[src/rtl/adc_clkgen_seq.sv]
// SAR ADC conversion-clock sequencer: sample window, comparator clock and SAR clock
// phases generated from programmable delay counters, with a comparator-decision timeout.
module adc_clkgen_seq #(
    parameter int unsigned NUM_CYCLES = 12,
    parameter int unsigned CNT_W      = 6,
    parameter int unsigned TIMEOUT    = 63
) (
    input  logic             clk,
    input  logic             rst,
    input  logic             ena_in,
    input  logic             start_conv_in,
    input  logic             ndecision_finish_in,
    input  logic             enable_dlycontrol_in,
    input  logic [CNT_W-1:0] dly1_in,
    input  logic [CNT_W-1:0] dly2_in,
    input  logic [CNT_W-1:0] dly3_in,
    input  logic [CNT_W-1:0] dly4_in,
    output logic             sample_out,
    output logic             nsample_out,
    output logic             clk_comp_out,
    output logic             clk_dig_out,
    output logic             busy_out,
    output logic             conv_done_out,
    output logic             timeout_out
);
    localparam int unsigned BIT_W = (NUM_CYCLES > 1) ? $clog2(NUM_CYCLES) : 1;
    localparam int unsigned TO_W  = $clog2(TIMEOUT + 1);
    localparam int unsigned CW    = (CNT_W > TO_W) ? CNT_W : TO_W;

    typedef enum logic [2:0] {
        S_IDLE, S_SAMPLE, S_DLY1, S_COMP, S_DLY2, S_DIG, S_DONE
    } state_e;

    state_e           state_q, state_d;
    logic [CW-1:0]    cnt_q, cnt_d;
    logic [BIT_W-1:0] bit_q, bit_d;
    logic [CNT_W-1:0] d1_q, d1_d, d2_q, d2_d, d3_q, d3_d, d4_q, d4_d;
    logic             start_s1_q, start_s2_q, start_dl_q;
    logic             ndec_s1_q, ndec_s2_q;
    logic             start_edge, phase_last, tmo_hit;
    logic [CNT_W-1:0] phase_len;
    logic             sample_d, clk_comp_d, clk_dig_d, busy_d, conv_done_d, timeout_d;

    // Zero programs a one-cycle phase; delay control off forces the longest phase.
    function automatic logic [CNT_W-1:0] eff_dly(input logic ctl, input logic [CNT_W-1:0] d);
        if (!ctl) return '1;
        if (d == '0) return CNT_W'(1);
        return d;
    endfunction

    always_ff @(posedge clk or posedge rst) begin
        if (rst) begin
            start_s1_q <= 1'b0;
            start_s2_q <= 1'b0;
            start_dl_q <= 1'b0;
            ndec_s1_q  <= 1'b1;
            ndec_s2_q  <= 1'b1;
        end else begin
            start_s1_q <= start_conv_in;
            start_s2_q <= start_s1_q;
            start_dl_q <= start_s2_q;
            ndec_s1_q  <= ndecision_finish_in;
            ndec_s2_q  <= ndec_s1_q;
        end
    end

    assign start_edge = start_s2_q & ~start_dl_q;

    always_ff @(posedge clk or posedge rst) begin
        if (rst) begin
            state_q <= S_IDLE;
            cnt_q   <= '0;
            bit_q   <= '0;
            d1_q    <= '0;
            d2_q    <= '0;
            d3_q    <= '0;
            d4_q    <= '0;
        end else begin
            state_q <= state_d;
            cnt_q   <= cnt_d;
            bit_q   <= bit_d;
            d1_q    <= d1_d;
            d2_q    <= d2_d;
            d3_q    <= d3_d;
            d4_q    <= d4_d;
        end
    end

    always_comb begin
        case (state_q)
            S_SAMPLE: phase_len = d4_q;
            S_DLY2:   phase_len = d2_q;
            S_DIG:    phase_len = d3_q;
            default:  phase_len = d1_q;
        endcase
        phase_last = (cnt_q == (CW'(phase_len) - CW'(1)));
    end

    always_comb begin
        state_d = state_q;
        cnt_d   = cnt_q + CW'(1);
        bit_d   = bit_q;
        d1_d    = d1_q;
        d2_d    = d2_q;
        d3_d    = d3_q;
        d4_d    = d4_q;
        tmo_hit = 1'b0;
        case (state_q)
            S_IDLE: begin
                cnt_d = '0;
                if (start_edge && ena_in) begin
                    state_d = S_SAMPLE;
                    bit_d   = '0;
                    d1_d    = eff_dly(enable_dlycontrol_in, dly1_in);
                    d2_d    = eff_dly(enable_dlycontrol_in, dly2_in);
                    d3_d    = eff_dly(enable_dlycontrol_in, dly3_in);
                    d4_d    = eff_dly(enable_dlycontrol_in, dly4_in);
                end
            end
            S_SAMPLE: if (phase_last) begin state_d = S_DLY1; cnt_d = '0; end
            S_DLY1:   if (phase_last) begin state_d = S_COMP; cnt_d = '0; end
            S_COMP: begin
                // First two COMP cycles ignore the (possibly stale) decision input.
                if (cnt_q >= CW'(2) && !ndec_s2_q) begin
                    state_d = S_DLY2;
                    cnt_d   = '0;
                end else if (cnt_q == CW'(TIMEOUT - 1)) begin
                    state_d = S_DLY2;
                    cnt_d   = '0;
                    tmo_hit = 1'b1;
                end
            end
            S_DLY2:   if (phase_last) begin state_d = S_DIG; cnt_d = '0; end
            S_DIG: begin
                if (phase_last) begin
                    cnt_d = '0;
                    if (bit_q == BIT_W'(NUM_CYCLES - 1)) begin
                        state_d = S_DONE;
                    end else begin
                        state_d = S_DLY1;
                        bit_d   = bit_q + BIT_W'(1);
                    end
                end
            end
            S_DONE: begin
                state_d = S_IDLE;
                cnt_d   = '0;
            end
            default: begin
                state_d = S_IDLE;
                cnt_d   = '0;
            end
        endcase
        if (!ena_in) begin
            state_d = S_IDLE;
            cnt_d   = '0;
            tmo_hit = 1'b0;
        end
    end

    always_comb begin
        sample_d    = (state_d == S_SAMPLE);
        clk_comp_d  = (state_d == S_COMP);
        clk_dig_d   = (state_d == S_DIG);
        busy_d      = (state_d != S_IDLE);
        conv_done_d = (state_d == S_DONE);
        timeout_d   = tmo_hit;
    end

    always_ff @(posedge clk or posedge rst) begin
        if (rst) begin
            sample_out    <= 1'b0;
            nsample_out   <= 1'b1;
            clk_comp_out  <= 1'b0;
            clk_dig_out   <= 1'b0;
            busy_out      <= 1'b0;
            conv_done_out <= 1'b0;
            timeout_out   <= 1'b0;
        end else begin
            sample_out    <= sample_d;
            nsample_out   <= ~sample_d;
            clk_comp_out  <= clk_comp_d;
            clk_dig_out   <= clk_dig_d;
            busy_out      <= busy_d;
            conv_done_out <= conv_done_d;
            timeout_out   <= timeout_d;
        end
    end

endmodule

[config.mk]
export PLATFORM = asap7
export DESIGN_NAME = adc_clkgen_seq
export DESIGN_NICKNAME = d
export VERILOG_FILES = /design/src/rtl/adc_clkgen_seq.sv
export SDC_FILE = /design/constraint.sdc
export NUM_CORES = 1
export LEC_CHECK = 0
export BUFFER_PORTS_ARGS = -buffer_cell BUFx2_ASAP7_75t_R
export CAP_MARGIN = 25
export CORE_MARGIN = 1.2
export CORE_UTILIZATION = 53
export CORNER = BC
export DETAILED_ROUTE_END_ITERATION = 12
export PLACE_DENSITY = 0.78
export REMOVE_ABC_BUFFERS = 1
export SLEW_MARGIN = 10
export SYNTH_ARGS = -nofsm -noshare
export SYNTH_HDL_FRONTEND = slang
export SYNTH_SLANG_ARGS = --single-unit
[constraint.sdc]
# times in ps, capacitances in fF
create_clock -name clk -period 298 [get_ports clk]
set_input_delay 59.6 -clock clk [delete_from_list [all_inputs] [get_ports clk]]
set_output_delay 59.6 -clock clk [all_outputs]
set_load 0.5 [all_outputs]
==> impl_metrics.env, run 1 <==
export IMPL_grt_pass1_wl_um=1223
export IMPL_ioPinCount=37
export IMPL_slew_headroom_pct=72.50
export IMPL_die_area_um2=125.3
export IMPL_fin_crit_ps=300.8
export IMPL_worst_setup_path_start_kind="register"
export IMPL_endpoint_kind="register"
export IMPL_syn_area_per_cell_um2=0.1413
export IMPL_place_port_buffers=36
export IMPL_post_route_period_util_pct=101.0
export IMPL_max_stage_delay_ps=50
export IMPL_ant_nets=0
export IMPL_failed_checks="setup timing"
export IMPL_fin_util_pct=64.26
export IMPL_crit_type="register to register"
export IMPL_n_antenna_cell=0
export IMPL_path_clk_slew_ps=33
export IMPL_synth_common_cells="49 x DFFASRHQNx1, 47 x INVx1, 22 x OR3x1"
export IMPL_drt_total_wl_um=757
export IMPL_critical_path_max_fanout=9
export IMPL_worstPathArrival_ps=330
export IMPL_fin_area_um2=48.57
export IMPL_cap_violations=0
export IMPL_synth_area_leaders="DFFASRHQNx1 45%, INVx1 5.0%, OR3x1 4.7%"
export IMPL_hold_end="start_s1_q"
export IMPL_finalHoldViolCount=0
export IMPL_rows=32
export IMPL_finalWorstSetupSlack_ps=-2.832
export IMPL_crit_chain="BUFx6f -> NAND2x2 -> AO21x1 -> OA211x2 -> XOR2x2 -> AND3x1 -> OA211x2 -> AND4x2 -> AO211x2 -> AND5x1"
export IMPL_hpwl_um=590.4
export IMPL_cts_buffers_inserted=5
export IMPL_drt_pass1_iterations=4
export IMPL_drc=0
export IMPL_ys_flop_type="DFFASRHQNx1"
export IMPL_cts_tree="built"
export IMPL_cts_root_buf="BUFx2"
export IMPL_seqCellArea_um2=18.57
export IMPL_placed_area_um2=47.11
export IMPL_fillerInstances=435
export IMPL_grt_pass1_vias=2705
export IMPL_yosysWarnings=1
export IMPL_synthCells=290
export IMPL_setup_viol_count_final=3
export IMPL_viasPerCell=6.519
export IMPL_synth_most_common_cell="DFFASRHQNx1"
export IMPL_setup_tns_ps=-7.119
export IMPL_p_leak_nw=24.78
export IMPL_async_flop_share_pct=100.0
export IMPL_htreeDepth=2
export IMPL_rsz0062_at_grt="true"
export IMPL_crit_top_cell="OA211x2"
export IMPL_min_delay_path_depth=1
export IMPL_multiInputGateArea_um2=18.98
export IMPL_fin_skew_ps=5.079
export IMPL_r2r_slack_ps=-3
export IMPL_worstRegToRegCells=10
export IMPL_total_power_uw=483.3
export IMPL_status="finished, violations left"
export IMPL_final_max_slew_viol_count=0
export IMPL_crit_family="compound AO/OA/AOI/OAI gates"
export IMPL_fp_dieW_um=11.19
export IMPL_dp_cells=434
export IMPL_worst_pin_slew_ps=88.01
export IMPL_synth_top_area_share_pct=45.34
export IMPL_crit_required_ps=327
export IMPL_synth_cell_type_count=36
export IMPL_cp_buffers_inverters=1
export IMPL_grt_overflow=0
export IMPL_drtIter0Drc=78
export IMPL_wl_per_cell_um=1.686
export IMPL_clk_latency_ps=43
export IMPL_cts_path_max_buffers=2
export IMPL_hold_class="input pin to register"
export IMPL_synthesis_area_um2=40.97
export IMPL_grt_max_degree=28
export IMPL_fin_nets=414
export IMPL_min_delay_start="start_conv_in"
export IMPL_start_util_pct=54.21
export IMPL_timing_rr_start="state_q[0]"
export IMPL_p_per_area_nw_per_um2=9952
export IMPL_yosysSeqAreaShare_pct=45.34
export IMPL_area_growth_pct=18.54
export IMPL_synth_top_area_cell="DFFASRHQNx1"
export IMPL_ys_ff_latch=49
export IMPL_vias=2927
export IMPL_die_h_um=11.19
export IMPL_grt_use_total_pct=7.470
export IMPL_vdd_drop_max_mv=2.978
export IMPL_cts_sinks=49
export IMPL_reg2reg_to="clk_dig_out"
export IMPL_hold_slack_ps=12.73
export IMPL_instances_no_fill=449
export IMPL_core_um2=75.58
export IMPL_place_ws_ps=-1.518
export IMPL_fmax_mhz=3324
export IMPL_routabilityCongestion=0.5859
export IMPL_crit_slowest_cell="DFFASRHQNx1"
export IMPL_drive_gt1_share_pct=32.73
power breakdown:
group          internal (mW)  switching [mW]  total [mW]
logic                 0.0690          0.0649       0.134
clock network         0.0319          0.0808       0.113
registers              0.220          0.0164       0.237
total                  0.321           0.162       0.483
area by class of cell:
cell class | instances | area share [%]
tie | 49 | 4.413
tap | 64 | 3.843
clock buffer | 6 | 0.9006
sequential | 49 | 38.25
clock inverter | 2 | 0.3603
multi-input combinational | 176 | 39.09
timing repair buffer | 53 | 8.556
inverter | 50 | 4.593
routing by layer:
metal	vias up	routed length (um)	global-route usage, %
M2	1584	259	15.75
M4	30	81	2.293
M6	0	0	0
M7	-	0	0
M1	1121	-	-
M3	192	389	16.10
M5	0	26	2.108
sequential cells by signal, indices dropped and copies added (netlist names), 3 cells and up:
| register | count |
|---|---|
| cnt_q | 6 |
| d1_q | 6 |
| d3_q | 6 |
| state_q | 3 |
| d4_q | 6 |
| d2_q | 6 |
| bit_q | 4 |
cells in the final DEF (no fill, tap or decap), drive strengths merged:
master	Yosys	final
AOI221	1	1
OR3	23	23
NAND2	16	16
AO21	14	14
AND3	16	16
TIEHI	1	49
AND4	11	11
OR5	5	5
OAI21	2	2
NOR3	1	1
OA211	6	6
XOR2	6	6
OR2	2	2
AO22	1	1
AND5	5	5
NOR2	1	1
INV	50	52
OR4	6	6
OA31	1	1
AND2	18	18
AOI211	2	2
OA21	15	15
BUF	14	59
DFFASRHQN	49	49
XNOR2	7	7
AO221	2	2
AO211	1	1
AOI21	14	14
cell families (layout without fill, tap and decap cells):
logic type	count (synthesis)	in the layout	share of synthesized area, %
DFF	49	49	45.34
and+or+nand+nor	104	104	24.09
buffers and inverters	64	111	8.826
xor gates and xnor gates	13	13	5.160
other	1	49	0.1068
AOI/OAI and AO/OA	59	59	16.48
worst max path at each step:
stage / from / end / slack, ps / depth (start not counted)
finish: state_q[0] / clk_dig_out / -3 / 10
global route: state_q[0] / clk_dig_out / -8 / 10
CTS: state_q[2] / clk_dig_out / -0.1 / 9
detailed placement: state_q[2] / sample_out / -2 / 9
global placement: state_q[2] / sample_out / 3 / 9
floorplan: state_q[0] / clk_dig_out / -19 / 9
repair_timing:
action,in CTS,in global routing
endpoints found under the setup margin,2,11
hold buffers,0,0
resized for setup,1,2
pin swaps,11,8
setup buffers,4,2
gates cloned,0,1
No activity file was read; power rests on OpenSTA's default activity.
==> run 2: changes to the inputs <==
- SKIP_LAST_GASP: not set -> 1
- TNS_END_PERCENT: not set -> 1
==> run 2 against run 1 <==
The flow still finishes with violations (setup timing). Critical path depth did not move. Die area did not move. First-iteration DRC count fell by 13%. Power barely moved. Largest cell class unchanged. Core utilization did not move. Clock-buffer cell count did not move. Via count rose by 0.48%. Critical endpoint unchanged. Combinational power barely moved. Maximum frequency rose by 0.11%. Final cell count did not move. Sequential power barely moved.
==> impl_metrics.env, run 2 (synthesized netlist as in run 1, its figures left out) <==
export IMPL_post_route_period_util_pct=100.8
export IMPL_crit_family="compound AO/OA/AOI/OAI gates"
export IMPL_area_growth_pct=18.54
export IMPL_viasPerCell=6.550
export IMPL_htreeDepth=2
export IMPL_n_antenna_cell=0
export IMPL_crit_required_ps=327
export IMPL_worstPathArrival_ps=329
export IMPL_finalWorstSetupSlack_ps=-2.515
export IMPL_grt_pass1_vias=2705
export IMPL_place_port_buffers=36
export IMPL_cts_sinks=49
export IMPL_grt_overflow=0
export IMPL_cap_violations=0
export IMPL_core_um2=75.58
export IMPL_wl_per_cell_um=1.690
export IMPL_grt_max_degree=28
export IMPL_grt_use_total_pct=7.470
export IMPL_slew_headroom_pct=72.32
export IMPL_critical_path_max_fanout=9
export IMPL_crit_slowest_cell="DFFASRHQNx1"
export IMPL_endpoint_kind="register"
export IMPL_r2r_slack_ps=-3
export IMPL_ant_nets=0
export IMPL_finalHoldViolCount=0
export IMPL_cp_buffers_inverters=1
export IMPL_rows=32
export IMPL_drive_gt1_share_pct=32.73
export IMPL_fp_dieW_um=11.19
export IMPL_cts_tree="built"
export IMPL_path_clk_slew_ps=33
export IMPL_rsz0062_at_grt="true"
export IMPL_final_max_slew_viol_count=0
export IMPL_fin_crit_ps=300.5
export IMPL_crit_top_cell="OA211x2"
export IMPL_p_per_area_nw_per_um2=9959
export IMPL_setup_viol_count_final=3
export IMPL_p_leak_nw=24.79
export IMPL_vdd_drop_max_mv=3.002
export IMPL_grt_pass1_wl_um=1223
export IMPL_max_stage_delay_ps=50
export IMPL_drt_total_wl_um=759
export IMPL_worst_pin_slew_ps=88.56
export IMPL_drc=0
export IMPL_failed_checks="setup timing"
export IMPL_fillerInstances=435
export IMPL_fin_skew_ps=4.792
export IMPL_instances_no_fill=449
export IMPL_ioPinCount=37
export IMPL_status="finished, violations left"
export IMPL_crit_type="register to register"
export IMPL_hpwl_um=590.4
export IMPL_die_area_um2=125.3
export IMPL_cts_root_buf="BUFx2"
export IMPL_routabilityCongestion=0.5859
export IMPL_crit_chain="BUFx6f -> NAND2x2 -> AO21x1 -> OA211x2 -> XOR2x2 -> AND3x1 -> OA211x2 -> AND4x2 -> AO211x2 -> AND5x1"
export IMPL_vias=2941
export IMPL_layout_common_cells="49 x DFFASRHQNx1, 49 x TIEHIx1, 47 x INVx1"
export IMPL_cts_buffers_inserted=5
export IMPL_cts_path_max_buffers=2
export IMPL_fmax_mhz=3328
export IMPL_start_util_pct=54.21
export IMPL_fin_nets=414
export IMPL_hold_slack_ps=12.68
export IMPL_drt_pass1_iterations=3
export IMPL_drtIter0Drc=68
export IMPL_hold_class="input pin to register"
export IMPL_dp_cells=434
export IMPL_clk_latency_ps=43
export IMPL_die_h_um=11.19
export IMPL_worst_setup_path_start_kind="register"
## run 2: cell counts in the layout (fill, tap and decap cells not counted)
Identical to the previous run, type by type.
## run 2: per-stage QoR
step	instance area, um^2	setup WS [ps]	total power, mW	util [%]	TNS (ps)
final	48.57	-2.515	0.4837	64.26	-6.815
after floorplan	41.68	-18.54	0.3450	-	-60.34
after global placement	47.11	2.599	0.3701	62.33	0
after global routing	48.57	-8.329	0.4982	64.26	-48.67
after CTS	48.25	-0.1138	0.4819	63.83	-0.2226
after detailed placement	47.11	-1.518	0.3720	62.33	-3.027
## run 2: worst paths after layout
path / start / cells after the start / end
max: state_q[0] / 10 / clk_dig_out
min: start_conv_in / 1 / start_s1_q
max reg2reg: state_q[0] / 10 / clk_dig_out
min reg2reg: start_s1_q / 1 / start_s2_q
max in group asynchronous: rst / 3 / d1_q[1]
min in group asynchronous: rst / 2 / start_s2_q
## run 2: metal layers
metal  wire length, um  track usage, %
M7                   0               0
M4                  77           2.293
M5                  23           2.108
M3                 395           16.10
M6                   0               0
M2                 262           15.75
## run 2: final cells by class
type | instances | area, um^2 | share of cell area [%]
Clock inverter | 2 | 0.1750 | 0.3603
Sequential cell | 49 | 18.57 | 38.25
Tie cell | 49 | 2.143 | 4.413
Multi-Input combinational cell | 176 | 18.98 | 39.09
Timing Repair Buffer | 53 | 4.155 | 8.556
Clock buffer | 6 | 0.4374 | 0.9006
Tap cell | 64 | 1.866 | 3.843
Inverter | 50 | 2.231 | 4.593
## run 2: power by group
part | internal, mW | switching (mW)
combinational | 0.0690 | 0.0651
clock | 0.0319 | 0.0810
sequential | 0.220 | 0.0164
## run 2: worst register-to-register path, stage by stage (launching register included)
cell and delay [ps]:
DFFASRHQNx1 50, BUFx6f 19, NAND2x2 14, AO21x1 18, OA211x2 33, XOR2x2 29, AND3x1 18, OA211x2 26
AND4x2 29, AO211x2 23, AND5x1 29
## run 2: repair_timing
item,4_1_cts,5_1_grt
endpoints found under the hold margin,0,0
pin swaps,11,5
cloned,0,1
resized for setup,1,2
setup buffers,4,2
setup endpoints to repair,2,11
hold buffers,0,0
==> run 3: changes to the inputs <==
--- a/config.mk
+++ b/config.mk
@@ -10,6 +10,6 @@
 export CORE_MARGIN = 1.2
-export CORE_UTILIZATION = 53
+export CORE_UTILIZATION = 60
 export CORNER = BC
 export DETAILED_ROUTE_END_ITERATION = 12
-export PLACE_DENSITY = 0.78
+export PLACE_DENSITY = 0.83
 export REMOVE_ABC_BUFFERS = 1
==> constraint.sdc (replaced) <==
# times in ps, capacitances in fF
create_clock -name clk -period 380 [get_ports clk]
set_input_delay 76 -clock clk [delete_from_list [all_inputs] [get_ports clk]]
set_output_delay 76 -clock clk [all_outputs]
set_load 1 [all_outputs]
==> run 3 against run 2 <==
The flow now finishes without violations. Combinational power shrank 26%. First-iteration DRC count shrank 34%. Maximum frequency shrank 11%. Flip-flop and latch count is the same. Clock power shrank 16%. Worst hold slack gained 17 ps. Register-to-register slack gained 46 ps. Power shrank 21%. Via count shrank 5.1%. Critical path depth shrank 1. Critical path type unchanged. Critical endpoint is now sample_out. Largest cell class unchanged.
==> impl_metrics.env, run 3 (synthesized netlist as in run 1, its figures left out) <==
export IMPL_ant_nets=0
export IMPL_rows=30
export IMPL_rsz0062_at_grt="false"
export IMPL_cts_root_buf="BUFx2"
export IMPL_path_clk_slew_ps=32
export IMPL_min_delay_path_depth=1
export IMPL_cts_tree="built"
export IMPL_drtIter0Drc=45
export IMPL_fillerInstances=364
export IMPL_p_per_area_nw_per_um2=8085
export IMPL_critical_path_max_fanout=15
export IMPL_fin_util_pct=70.99
export IMPL_r2r_slack_ps=43
export IMPL_vias=2791
export IMPL_fmax_mhz=2970
export IMPL_setup_tns_ps=0
export IMPL_fin_area_um2=47.20
export IMPL_drt_total_wl_um=703
export IMPL_hold_slack_ps=29.33
export IMPL_crit_type="register to register"
export IMPL_n_antenna_cell=0
export IMPL_die_h_um=10.66
export IMPL_place_ws_ps=53.12
export IMPL_fin_nets=402
export IMPL_total_power_uw=381.6
export IMPL_wl_m3_um=371
export IMPL_cap_violations=0
export IMPL_grt_use_total_pct=7.982
export IMPL_finalHoldViolCount=0
export IMPL_routabilityCongestion=0.5850
export IMPL_crit_required_ps=408
export IMPL_drc=0
export IMPL_layout_common_cells="49 x DFFASRHQNx1, 49 x TIEHIx1, 47 x INVx1"
export IMPL_worstRegToRegCells=9
export IMPL_vdd_drop_max_mv=2.291
export IMPL_fin_crit_ps=336.8
export IMPL_endpoint_kind="register"
export IMPL_m2_length_um=240
export IMPL_core_um2=66.48
export IMPL_slew_headroom_pct=60.04
export IMPL_viasPerCell=6.446
export IMPL_cts_buffers_inserted=5
export IMPL_drt_pass1_iterations=3
export IMPL_die_area_um2=113.7
export IMPL_postCtsSetupBuffers=0
export IMPL_grt_pass1_wl_um=1168
export IMPL_grt_max_degree=28
export IMPL_hold_class="input pin to register"
export IMPL_drive_gt1_share_pct=29.76
export IMPL_cts_sinks=49
export IMPL_htreeDepth=2
export IMPL_final_max_slew_viol_count=0
export IMPL_setup_viol_count_final=0
export IMPL_fp_dieW_um=10.66
export IMPL_cts_hold_fix_buffers=0
export IMPL_post_route_period_util_pct=88.62
export IMPL_worst_pin_slew_ps=127.9
export IMPL_post_cts_resized=0
export IMPL_worst_setup_path_start_kind="register"
export IMPL_grt_pass1_vias=2609
export IMPL_instances_no_fill=433
export IMPL_worstPathArrival_ps=365
export IMPL_wl_per_cell_um=1.624
export IMPL_clk_latency_ps=42
export IMPL_seqCellArea_um2=18.57
export IMPL_multiInputGateArea_um2=18.74
export IMPL_cts_path_max_buffers=2
export IMPL_ioPinCount=37
export IMPL_fin_skew_ps=4.792
export IMPL_placed_area_um2=46.50
export IMPL_grt_overflow=0
export IMPL_area_growth_pct=15.20
export IMPL_p_leak_nw=23.30
export IMPL_status="complete, no violations"
export IMPL_wl_m4_um=68
export IMPL_hpwl_um=573.5
export IMPL_dp_cells=425
export IMPL_start_util_pct=61.62
export IMPL_finalWorstSetupSlack_ps=43.25
export IMPL_place_port_buffers=36
run 3: layer usage:
metal | global-route usage, % | vias up | part of all wire [%]
M1 | - | 1097 | -
M2 | 16.99 | 1538 | 34
M3 | 16.90 | 139 | 53
M4 | 2.547 | 17 | 9.7
M5 | 2.493 | 0 | 3.1
M6 | 0 | 0 | 0
M7 | 0 | - | 0
run 3: path summary, 6_finish.rpt:
kind	start	end
setup / recovery	state_q[0]	sample_out
hold / removal	ndecision_finish_in	ndec_s1_q
setup reg to reg	state_q[0]	sample_out
hold reg to reg	ndec_s1_q	ndec_s2_q
max in group asynchronous	rst	nsample_out
min in group asynchronous	rst	start_s2_q
run 3: critical path, stage by stage (launching register included):
cell and delay, ps:
DFFASRHQNx1 82, INVx2 29, AO21x1 23, OA211x2 27, XOR2x2 29, AND3x1 18, OA211x2 28, AND4x2 30
AO211x2 23, AND5x1 31
run 3: report_power, final:
part	internal [mW]	total [mW]	switching, mW
registers	0.173	0.187	0.0143
logic	0.0512	0.0992	0.0480
clock network	0.0332	0.0953	0.0621
total	0.257	0.382	0.124
run 3: final cells by class:
class / instances / area share [%]
multi-input combinational: 176 / 39.70
tap: 60 / 3.707
timing repair buffer: 41 / 6.487
sequential: 49 / 39.36
clock buffer: 6 / 1.143
tie: 49 / 4.541
clock inverter: 2 / 0.3398
inverter: 50 / 4.727
